`src/rtl/fifo_unpacker_pkg.sv`:
```
// Shared header field positions, FSM state type and beat-count helper for fifo_unpacker.
package fifo_unpacker_pkg;

  localparam int unsigned HDR_CH_MSB = 139;
  localparam int unsigned HDR_CH_LSB = 136;
  localparam int unsigned HDR_NB_MSB = 135;
  localparam int unsigned HDR_NB_LSB = 132;
  localparam int unsigned PAYLOAD_W  = 128;

  typedef enum logic [1:0] {
    IDLE  = 2'd0,
    FETCH = 2'd1,
    SEND  = 2'd2
  } unpack_state_t;

  // ceil((nb_m1+1)/bpb) rewritten as (nb_m1+bpb)/bpb; the sum peaks at 31 so 5 bits suffice
  function automatic logic [4:0] beats_for(input logic [3:0] nb_m1, input logic [4:0] bpb);
    logic [4:0] sum;
    sum = {1'b0, nb_m1} + bpb;
    return sum / bpb;
  endfunction

endpackage

```
`src/rtl/fifo_unpacker_keep_gen.sv`:
```
// Maps the count of bytes still owed by the current word to a beat keep mask.
module fifo_unpacker_keep_gen #(
  parameter int unsigned OUT_W = 32
) (
  input  logic [4:0]         i_rem,
  output logic [OUT_W/8-1:0] o_keep
);

  localparam int unsigned KW = OUT_W / 8;

  // Byte k is valid while more than k bytes remain; saturates to all ones on non-final beats
  always_comb begin
    o_keep = '0;
    for (int unsigned k = 0; k < KW; k++) begin
      o_keep[k] = (i_rem > 5'(k));
    end
  end

endmodule

```
`src/rtl/fifo_unpacker.sv`:
```
// Pops 140-bit FIFO words and serialises their payload into OUT_W-bit valid/ready beats.
// Define UNPACK_STATS_EN to add the word_cnt / beat_cnt handshake counters.
module fifo_unpacker
  import fifo_unpacker_pkg::*;
#(
  parameter int unsigned DW    = 140,
  parameter int unsigned OUT_W = 32
) (
  input  logic               clk_out,
  input  logic               rst_n,
  input  logic               fifo_empty,
  output logic               fifo_r_enable,
  input  logic [DW-1:0]      data_from_fifo,
  output logic               m_valid,
  input  logic               m_ready,
  output logic [OUT_W-1:0]   m_data,
  output logic [OUT_W/8-1:0] m_keep,
  output logic               m_last,
  output logic [3:0]         m_ch
`ifdef UNPACK_STATS_EN
  ,
  output logic [15:0]        word_cnt,
  output logic [15:0]        beat_cnt
`endif
);

  localparam int unsigned BPB  = OUT_W / 8;
  localparam logic [4:0]  BPB5 = 5'(BPB);

  unpack_state_t         r_state;
  unpack_state_t         w_state_nxt;
  logic [DW-1:0]         r_hold;
  logic [4:0]            r_beat_idx;
  logic [4:0]            w_beat_nxt;
  logic                  w_pop;

  logic [3:0]            w_nb_m1;
  logic [4:0]            w_beats;
  logic [4:0]            w_byte_off;
  logic [4:0]            w_rem;
  logic                  w_last;
  logic                  w_send;
  logic                  w_hs;
  logic [PAYLOAD_W-1:0]  w_data_sh;
  logic [OUT_W/8-1:0]    w_keep;
  logic                  w_unused_rsvd;

  assign w_nb_m1       = r_hold[HDR_NB_MSB:HDR_NB_LSB];
  assign w_beats       = beats_for(w_nb_m1, BPB5);
  assign w_byte_off    = r_beat_idx * BPB5;
  assign w_rem         = ({1'b0, w_nb_m1} + 5'd1) - w_byte_off;
  assign w_last        = (r_beat_idx == (w_beats - 5'd1));
  assign w_send        = rst_n && (r_state == SEND);
  assign w_hs          = w_send && m_ready;
  assign w_data_sh     = r_hold[PAYLOAD_W-1:0] >> {w_byte_off, 3'b000};
  assign w_unused_rsvd = ^r_hold[131:128];

  fifo_unpacker_keep_gen #(.OUT_W(OUT_W)) u_keep_gen (
    .i_rem  (w_rem),
    .o_keep (w_keep)
  );

  // Everything the stream shows is zero outside SEND and while reset is held
  assign m_valid       = w_send;
  assign m_data        = w_send ? w_data_sh[OUT_W-1:0] : '0;
  assign m_keep        = w_send ? w_keep : '0;
  assign m_last        = w_send && w_last;
  assign m_ch          = w_send ? r_hold[HDR_CH_MSB:HDR_CH_LSB] : 4'd0;
  assign fifo_r_enable = rst_n && w_pop;

  always_ff @(posedge clk_out) begin
    if (!rst_n) begin
      r_state    <= IDLE;
      r_hold     <= '0;
      r_beat_idx <= '0;
    end else begin
      r_state    <= w_state_nxt;
      r_beat_idx <= w_beat_nxt;
      if (r_state == FETCH) begin
        r_hold <= data_from_fifo;
      end
    end
  end

  // Next pop is only requested from IDLE or on the final beat's handshake
  always_comb begin
    w_state_nxt = r_state;
    w_beat_nxt  = r_beat_idx;
    w_pop       = 1'b0;
    case (r_state)
      IDLE: begin
        w_pop = !fifo_empty;
        if (w_pop) begin
          w_state_nxt = FETCH;
        end
      end
      FETCH: begin
        w_beat_nxt  = 5'd0;
        w_state_nxt = SEND;
      end
      SEND: begin
        if (w_hs) begin
          if (w_last) begin
            w_pop       = !fifo_empty;
            w_state_nxt = w_pop ? FETCH : IDLE;
          end else begin
            w_beat_nxt = r_beat_idx + 5'd1;
          end
        end
      end
      default: w_state_nxt = IDLE;
    endcase
  end

`ifdef UNPACK_STATS_EN
  logic [15:0] r_word_cnt;
  logic [15:0] r_beat_cnt;

  always_ff @(posedge clk_out) begin
    if (!rst_n) begin
      r_word_cnt <= '0;
      r_beat_cnt <= '0;
    end else if (w_hs) begin
      r_beat_cnt <= r_beat_cnt + 16'd1;
      if (w_last) begin
        r_word_cnt <= r_word_cnt + 16'd1;
      end
    end
  end

  assign word_cnt = r_word_cnt;
  assign beat_cnt = r_beat_cnt;
`endif

endmodule
```
`config.mk`:
```
export PLATFORM = ihp-sg13g2
export DESIGN_NAME = fifo_unpacker
export DESIGN_NICKNAME = d
export VERILOG_FILES = /design/src/rtl/fifo_unpacker_pkg.sv /design/src/rtl/fifo_unpacker_keep_gen.sv /design/src/rtl/fifo_unpacker.sv
export SDC_FILE = /design/constraint.sdc
export NUM_CORES = 1
export LEC_CHECK = 0
export BUFFER_PORTS_ARGS = -buffer_cell sg13g2_buf_2
export CELL_PAD_IN_SITES_DETAIL_PLACEMENT = 0
export CELL_PAD_IN_SITES_GLOBAL_PLACEMENT = 1
export CORE_MARGIN = 25
export CORE_UTILIZATION = 45
export DETAILED_ROUTE_END_ITERATION = 7
export GPL_TIMING_DRIVEN = 0
export PLACE_DENSITY = 0.85
export SLEW_MARGIN = 20
export SYNTH_ARGS = -nofsm -noshare
export SYNTH_HDL_FRONTEND = slang
export SYNTH_SLANG_ARGS = --single-unit
```
`constraint.sdc`:
```
create_clock -name clk_out -period 1.5 [get_ports clk_out]
set_clock_uncertainty 0.05 [all_clocks]
set_input_delay 0.15 -clock clk_out [delete_from_list [all_inputs] [get_ports clk_out]]
set_output_delay 0.15 -clock clk_out [all_outputs]
set_load 0.01 [all_outputs]
```
======== After elaboration in Yosys (flattened, before gate mapping) ========
Index checks and enable logic that the tools add are counted.
word-level totals
  output and inout port bits .............. 43
  word-level logic and storage cells ...... 43
  input bits .............................. 144
  flip-flop bits (word level) ............. 147
cells by class
  multiplexer cells ....................... 14
  add/subtract/negate cells ............... 5
  magnitude comparators ................... 4
  equality and inequality tests ........... 7
  reductions and logical operators ........ 9
  shifts and indexed selects .............. 1
operator list
  cell                                                                   count
  128-bit by 8-bit right shift with 32-bit output                        1
  32-bit two-way mux                                                     1
  5-bit by 1-bit > comparator with 1-bit output, second input constant   2
  5-bit by 2-bit > comparator with 1-bit output, second input constant   2
  5-bit two-way mux                                                      2
  5-bit case mux with 2 select lines                                     1
  4-bit two-way mux                                                      2
  2-bit inequality test, second input constant                           4
  2-bit two-way mux                                                      3
  2-bit case mux with 3 select lines                                     1
  3-bit AND reduction                                                    2
  4-bit by 1-bit adder with 5-bit output, second input constant          1
  4-bit by 3-bit adder with 5-bit output, second input constant          1
  5-bit by 1-bit adder with 5-bit output, second input constant          1
  5-bit equality test                                                    1
  5-bit subtractor                                                       1
  1-bit logical AND                                                      4
  3-bit by 1-bit subtractor with 4-bit output, second input constant     1
  1-bit two-way mux                                                      3
  2-bit by 1-bit equality test with 1-bit output, second input constant  1
  2-bit equality test, second input constant                             1
  2-bit zero test                                                        1
  1-bit case mux with 2 select lines                                     1
  2-bit nonzero test                                                     1
  1-bit zero test                                                        1

======== Depth between registers and ports, before layout ========
Gate-level depths: netlist of the first run.
  depth in word-level cells ............... 7
  gate-level depth with buffers ........... 7
  depth with buffers taken out ............ 5

======== Cells and area by module ========
Synthesis of the first run repeated with hierarchy kept, for this count alone.
second synthesis, totals
  cell total of the unflattened synthesis .. 754
  area total of the unflattened synthesis .. 13,250.5 um2
modules (own cells, without submodules)
  module                  area an instance (um2)  sequential area each (um2)  instances  cells each
  fifo_unpacker           13,203.4                7,005.4                     1          750
  fifo_unpacker_keep_gen  47.2                    0.0                         1          4

======== Worst setup path after synthesis of the first run ========
Ideal clock, no wire load.
  kind .................................... register -> output
  start ................................... register r_state[1]
  end ..................................... output port m_data[0]
  path buffers ............................ 2
  data arrival time ....................... 0.913 ns
  cell stages (with the launch flop) ...... 7
  setup slack ............................. 0.387 ns
  required time ........................... 1.300 ns
  cell sequence ........................... dfrbpq_1 -> nor2b_1 -> buf_4 -> nand2_2 -> nor2_2 -> buf_8 -> and2_1
between the ends
  cells in the longest elaborated chain, start to end .. 3
ends and longest elaborated chain
  item                      RTL line             RTL
  start: declaration        fifo_unpacker.sv:30  unpack_state_t r_state;
  start signal: assignment  fifo_unpacker.sv:77  r_state <= w_state_nxt;
  2-bit equality test       fifo_unpacker.sv:53  assign w_send = rst_n && (r_state == SEND);
  1-bit logical AND         fifo_unpacker.sv:53
  32-bit two-way mux        fifo_unpacker.sv:65  assign m_data = w_send ? w_data_sh[OUT_W-1:0] : '0;
  end: declaration          fifo_unpacker.sv:16  output logic [OUT_W-1:0] m_data,
No other way between the ends.

======== Worst setup path in the final report of the first run ========
  start ................................... register r_state[1]
  end ..................................... output port m_data[25]
The elaborated chain is that of the path after synthesis.

==> results of run 1 <==
-- worst max-delay path: stages (launching register included) --
cell,delay (ns)
dfrbpq_2,0.19
nor2b_2,0.13
buf_8,0.09
nand2_2,0.06
nor2_2,0.13
buf_2,0.12
buf_8,0.08
buf_16,0.07
and2_1,0.11
buf_2,0.10
-- layout make-up --
cell class / count / share of cell area
Sequential cell: 143 / 0.3273
Multi-Input combinational cell: 410 / 0.2794
Timing Repair Buffer: 399 / 0.2413
Clock buffer: 49 / 0.07020
Tie cell: 143 / 0.04844
Buffer: 45 / 0.02667
Clock inverter: 15 / 0.003811
Inverter: 6 / 0.002964
-- layer usage --
| layer | track usage | wire length [um] | up-vias | part of all wire |
|---|---|---|---|---|
| Metal1 | - | - | 3324 | - |
| Metal2 | 0.2711 | 21460 | 2981 | 0.54 |
| Metal3 | 0.1653 | 16870 | 173 | 0.42 |
| Metal4 | 0.005189 | 1583 | 2 | 0.040 |
| Metal5 | 0 | 4 | - | 0.00010 |
-- registers in the layout, summed over array words and instances, names as in the netlist --
register	count
r_state	2
r_hold	136
r_beat_idx	5
-- layout by cell type, fill, tap and decap left out, types with 18 or more instances in the layout --
| master | count |
|---|---|
| inv_1 | 18 |
| buf_2 | 199 |
| and2_1 | 172 |
| buf_16 | 27 |
| dlygate4sd3_1 | 134 |
| buf_8 | 61 |
| tiehi | 143 |
| dfrbpq_1 | 139 |
| mux4_1 | 32 |
| buf_1 | 63 |
| mux2_1 | 137 |
-- final timing paths --
check,from,endpoint,slack [ns],depth (start not counted)
worst max register to register,r_state[1],r_beat_idx[1],0.06,14
worst max-delay path,r_state[1],m_data[25],-0.15,9
worst min register to register,r_hold[98],r_hold[98],0.33,2
worst min-delay path,data_from_fifo[77],r_hold[77],0.02,3
-- metrics by stage --
stage	cells	area, um^2	power (mW)	setup WS (ns)
global route	1210	21430	11.52	-0.2228
floorplan	750	14500	5.980	0.3871
finish	1210	21430	11.20	-0.1541
CTS	1213	21170	11.18	-0.1511
global placement	932	16150	6.235	0.06893
detailed placement	976	16470	6.285	-0.5350
-- logic make-up after synthesis --
| logic type | after synthesis | synth area share |
|---|---|---|
| and+or+nand+nor | 218 | 0.1474 |
| DFF | 143 | 0.5202 |
| buffers and inverters | 54 | 0.03813 |
| xor gates and xnor gates | 3 | 0.003234 |
| AOI/OAI and AO/OA | 20 | 0.01536 |
| muxes | 169 | 0.2751 |
| other | 1 | 0.0005389 |
-- what timing repair did --
| item | in CTS | in global routing |
|---|---|---|
| gates resized for setup | 94 | 39 |
| pin swaps | 12 | 12 |
| setup endpoints to repair | 117 | 121 |
| setup buffers | 50 | 5 |
| endpoints found under the hold margin | 132 | 2 |
| hold buffers | 132 | 2 |
-- report_power, final --
part	internal [mW]	total (mW)	switching, mW
combinational	0.713	1.12	0.407
sequential	5.40	5.46	0.0642
clock	3.19	4.62	1.43
==> results.toml, run 1 <==
[status]
status = "finished, violations left"
violations = "max-fanout violations, negative setup slack"

[sta]
drv_slew = 0
drv_fanout = 1
tns_ns = -3.314
finalSetupViolCount = 35
rsz0062_at_grt = "true"
hold_viol_final = 0
fmax_mhz = 604.6
fin_ws_ns = -0.1541
relSlewSlack = 0.8786
holdWs_ns = 0.01894
tightestPinTransition_ns = 0.3044
min_period_over_period = 1.103
fin_crit_ns = 1.654

[cells_and_area]
multi_input_comb_area_um2 = 5986
regArea_um2 = 7013
fill_cells = 1167
antenna_cells = 0
area_delta_synth_final_pct = 59.11
nNetsFinal = 1341
drive_above_1_share = 0.2595
utilization = 0.7310

[synth]
synth_top_area_share = 0.5202
yosys.area.top_type = "dfrbpq_1"
seq_area_frac_synth = 0.5202
ys_types = 33
synth_area_leaders = "dfrbpq_1, mux2_1, and2_1"
yosysMostFrequentCell = "and2_1"
synth_flop_cell = "dfrbpq_1"
synth-seq-cells = 143
netlist_instances = 608
ys_warn_count = 1
synth_common_cells = "and2_1, dfrbpq_1, mux2_1"
syn_area_um2 = 13470
avgSynthCellArea_um2 = 22.15

[placement]
portBuffers = 182
dp_hpwl_um = 28530
gp_congestion = 0.5402

[die]
fp.dieH_um = 223.0
num_tap_cells = 0
chipWidth_um = 223.0
die_area_um2 = 49720
start_util = 0.4594
row_count = 45
core_um2 = 29310
num_io_pins = 187

[worst_setup_path]
critPathCaptureType = "output port"
crit_type = "reg2out"
required_ns = 1.30
worstPathArrival_ns = 1.45
start_kind = "flop"
cp_max_fo = 8

[drt]
vias_per_cell = 5.355
first_pass_iters = 4
ant_nets = 0
route.vias.total = 6480
wl_per_cell_um = 32.99
drt_iter0_drc = 489
wl_um = 39910
drc_errors = 0

[cts]
clockBufferDepth = 3
cts_tree = "done"
insertion_delay_ns = 0.38
cts-htree-levels = 5
clk_root_buffer_cell = "buf_8"
clk_pin_slew_worst_paths_ns = 0.03
cts_sinks = 143
cts_made_buffers = 49

[grt]
grt_pass1_wl_um = 57110
overflow = 0
grt_max_degree = 17
antenna_found_initial = 0
grt_pass1_vias = 7030
track_usage = 0.1074

[power_and_ir_drop]
ir_drop_mv = 13.64
p_leak_nw = 719.9
power-per-cell-area_nw_per_um2 = 522.8

[hold_path]
hold_path.class = "in2reg"

[job]
max-cap-violations = 0
No activity file was read; power rests on OpenSTA's default activity.
==> run 2: changes to the inputs <==
Settings changed: CORE_UTILIZATION 45 to 41, PLACE_DENSITY 0.85 to 0.82.
Clock period 1.5 ns to 1.52 ns, I/O delays scaled along.
==> results.toml, run 2 (same netlist as run 1, synthesis figures left out) <==
[power_and_ir_drop]
power.switching_mw = 1.858
p_leak_nw = 883.0
seqPwrFrac = 0.490
pwr-share-comb = 0.096
clkPwrFrac = 0.415
p_total_mw = 11.00
internal_power_mw = 9.145
swShare = 0.1689
power-per-cell-area_nw_per_um2 = 517.6
ir_drop_mv = 6.090

[placement]
portBuffers = 182
dp_hpwl_um = 28740
place_inst = 976
gp_congestion = 0.5199

[worst_setup_path]
worstSetupEndpoint = "m_keep[2]"
start_kind = "flop"
path_cells = "buf_8, buf_16, inv_8, and4_1, a21oi_2, o21ai_1, a221oi_1, buf_2"
r2r-end = "r_hold[8]"
critPathCaptureType = "output port"
slowest_delay_ns = 0.19
r2r_cells = 8
required_ns = 1.32
crit_type = "reg2out"
r2r_slack_ns = 0.07
cp-startpoint = "r_beat_idx[1]"
cp_max_fo = 6
rr_startpoint = "r_state[0]"
worstPathArrival_ns = 1.34
cp_slowest_cell = "dfrbpq_2"

[cells_and_area]
final_cells = 1197
nNetsFinal = 1328
final_common_cell = "buf_2"
antenna_cells = 0
top_regs = "r_hold (136), r_beat_idx (5), r_state (2)"
mostFrequentLayoutCells = "buf_2, and2_1, tiehi"
area_delta_synth_final_pct = 57.88
top_register = "r_hold"
largest_register_ffs = 136
drive_above_1_share = 0.2573

[grt]
grt_pass1_wl_um = 54580
track_usage = 0.09324
grt_max_degree = 17
grt_pass1_vias = 6658
overflow = 0
antenna_found_initial = 0

[die]
row_count = 47
core_um2 = 32060
die_area_um2 = 53470
fp.dieH_um = 231.2
num_tap_cells = 0
chipWidth_um = 231.2
start_util = 0.4200
num_io_pins = 187

[hold_path]
min_path_cells = 3
hold_path.class = "in2reg"

[drt]
drc_errors = 0
dr_wl_metal4_um = 777
top_layer = "Metal4"
drt_iter0_drc = 284
first_pass_iters = 4
route.vias.total = 6280
wl_um = 38450
routed-wl-metal3_um = 16710
wl_per_cell_um = 32.12
ant_nets = 0
vias_per_cell = 5.246
wl_metal2_um = 20960

[sta]
min_period_over_period = 1.015
hold_viol_final = 0
fmax_mhz = 648.0
tns_ns = -0.05953
fin_crit_ns = 1.543
drv_slew = 0
drv_fanout = 1
relSlewSlack = 0.8648
finalSetupViolCount = 3
tightestPinTransition_ns = 0.3391
fin_ws_ns = -0.02316
rsz0062_at_grt = "true"

[cts]
cts_sinks = 143
clockBufferDepth = 3
cts_made_buffers = 49
clk_pin_slew_worst_paths_ns = 0.03
insertion_delay_ns = 0.38
cts-htree-levels = 5
clk_root_buffer_cell = "buf_8"
cts_tree = "done"

[status]
status = "finished, violations left"
violations = "max-fanout violations, negative setup slack"

[job]
max-cap-violations = 0
==> run 2: cell count changes in the layout (fill, tap and decap cells not counted), moves of 2 or more <==
| cell | change |
|---|---|
| buf_16 | +5 |
| nor3_2 | -3 |
| buf_8 | -17 |
| dlygate4sd3_1 | -2 |
| buf_4 | +7 |
| buf_1 | -6 |
| nor3_1 | +3 |
==> run 2: critical path: cells and delay by family (launching register included) <==
family,cells,cell delay [ns]
AO/OA/AOI/OAI,3,0.33
buffers and inverters,4,0.30
flip-flops,1,0.19
AND/OR/NAND/NOR,1,0.16
==> run 2: what timing repair did <==
action,in CTS,in global routing
setup buffers,11,21
resized for setup,79,33
pin swaps,6,15
endpoints found under the setup margin,116,54
endpoints found under the hold margin,130,2
hold buffers,130,2
==> run 2: per-stage QoR <==
stage	hold slack (ns)	setup slack, ns	utilization	area [um^2]
global placement	0.2806	0.002286	0.5036	16150
CTS	0.0003850	-0.1206	0.6492	20810
finish	0.01040	-0.02316	0.6631	21260
global route	0.009630	-0.1016	0.6631	21260
detailed placement	0.2810	-0.4223	0.5136	16470
floorplan	0.2283	0.4051	-	14500
==> run 2: power groups by stage <==
stage / combinational [mW] / clock, mW / sequential (mW)
after global placement: 0.726 / 0 / 5.43
after floorplan: 0.500 / 0 / 5.40
after CTS: 1.02 / 4.59 / 5.39
after global routing: 1.13 / 4.79 / 5.40
after detailed placement: 0.769 / 0 / 5.43
final: 1.05 / 4.56 / 5.39
==> run 2: final cells by class <==
type,count,area [um^2]
Sequential cell,143,7013
Tie cell,143,1038
Inverter,6,63.50
Buffer,44,611.5
Clock buffer,49,1504
Multi-Input combinational cell,410,5969
Clock inverter,15,81.65
Timing Repair Buffer,387,4981
Fill cell,1459,10800
==> run 2: worst min path at each step <==
| stage | start | end | slack (ns) |
|---|---|---|---|
| after CTS | data_from_fifo[117] | r_hold[117] | 0.0004 |
| after global placement | r_beat_idx[3] | r_beat_idx[3] | 0.28 |
| after detailed placement | r_beat_idx[3] | r_beat_idx[3] | 0.28 |
| after floorplan | fifo_empty | r_state[0] | 0.23 |
| final | data_from_fifo[117] | r_hold[117] | 0.01 |
| after global routing | data_from_fifo[117] | r_hold[117] | 0.01 |
==> run 2: layer usage <==
layer | GRT usage | vias up
Metal4 | 0 | 0
Metal1 | - | 3301
Metal5 | 0 | -
Metal3 | 0.1479 | 102
Metal2 | 0.2339 | 2877
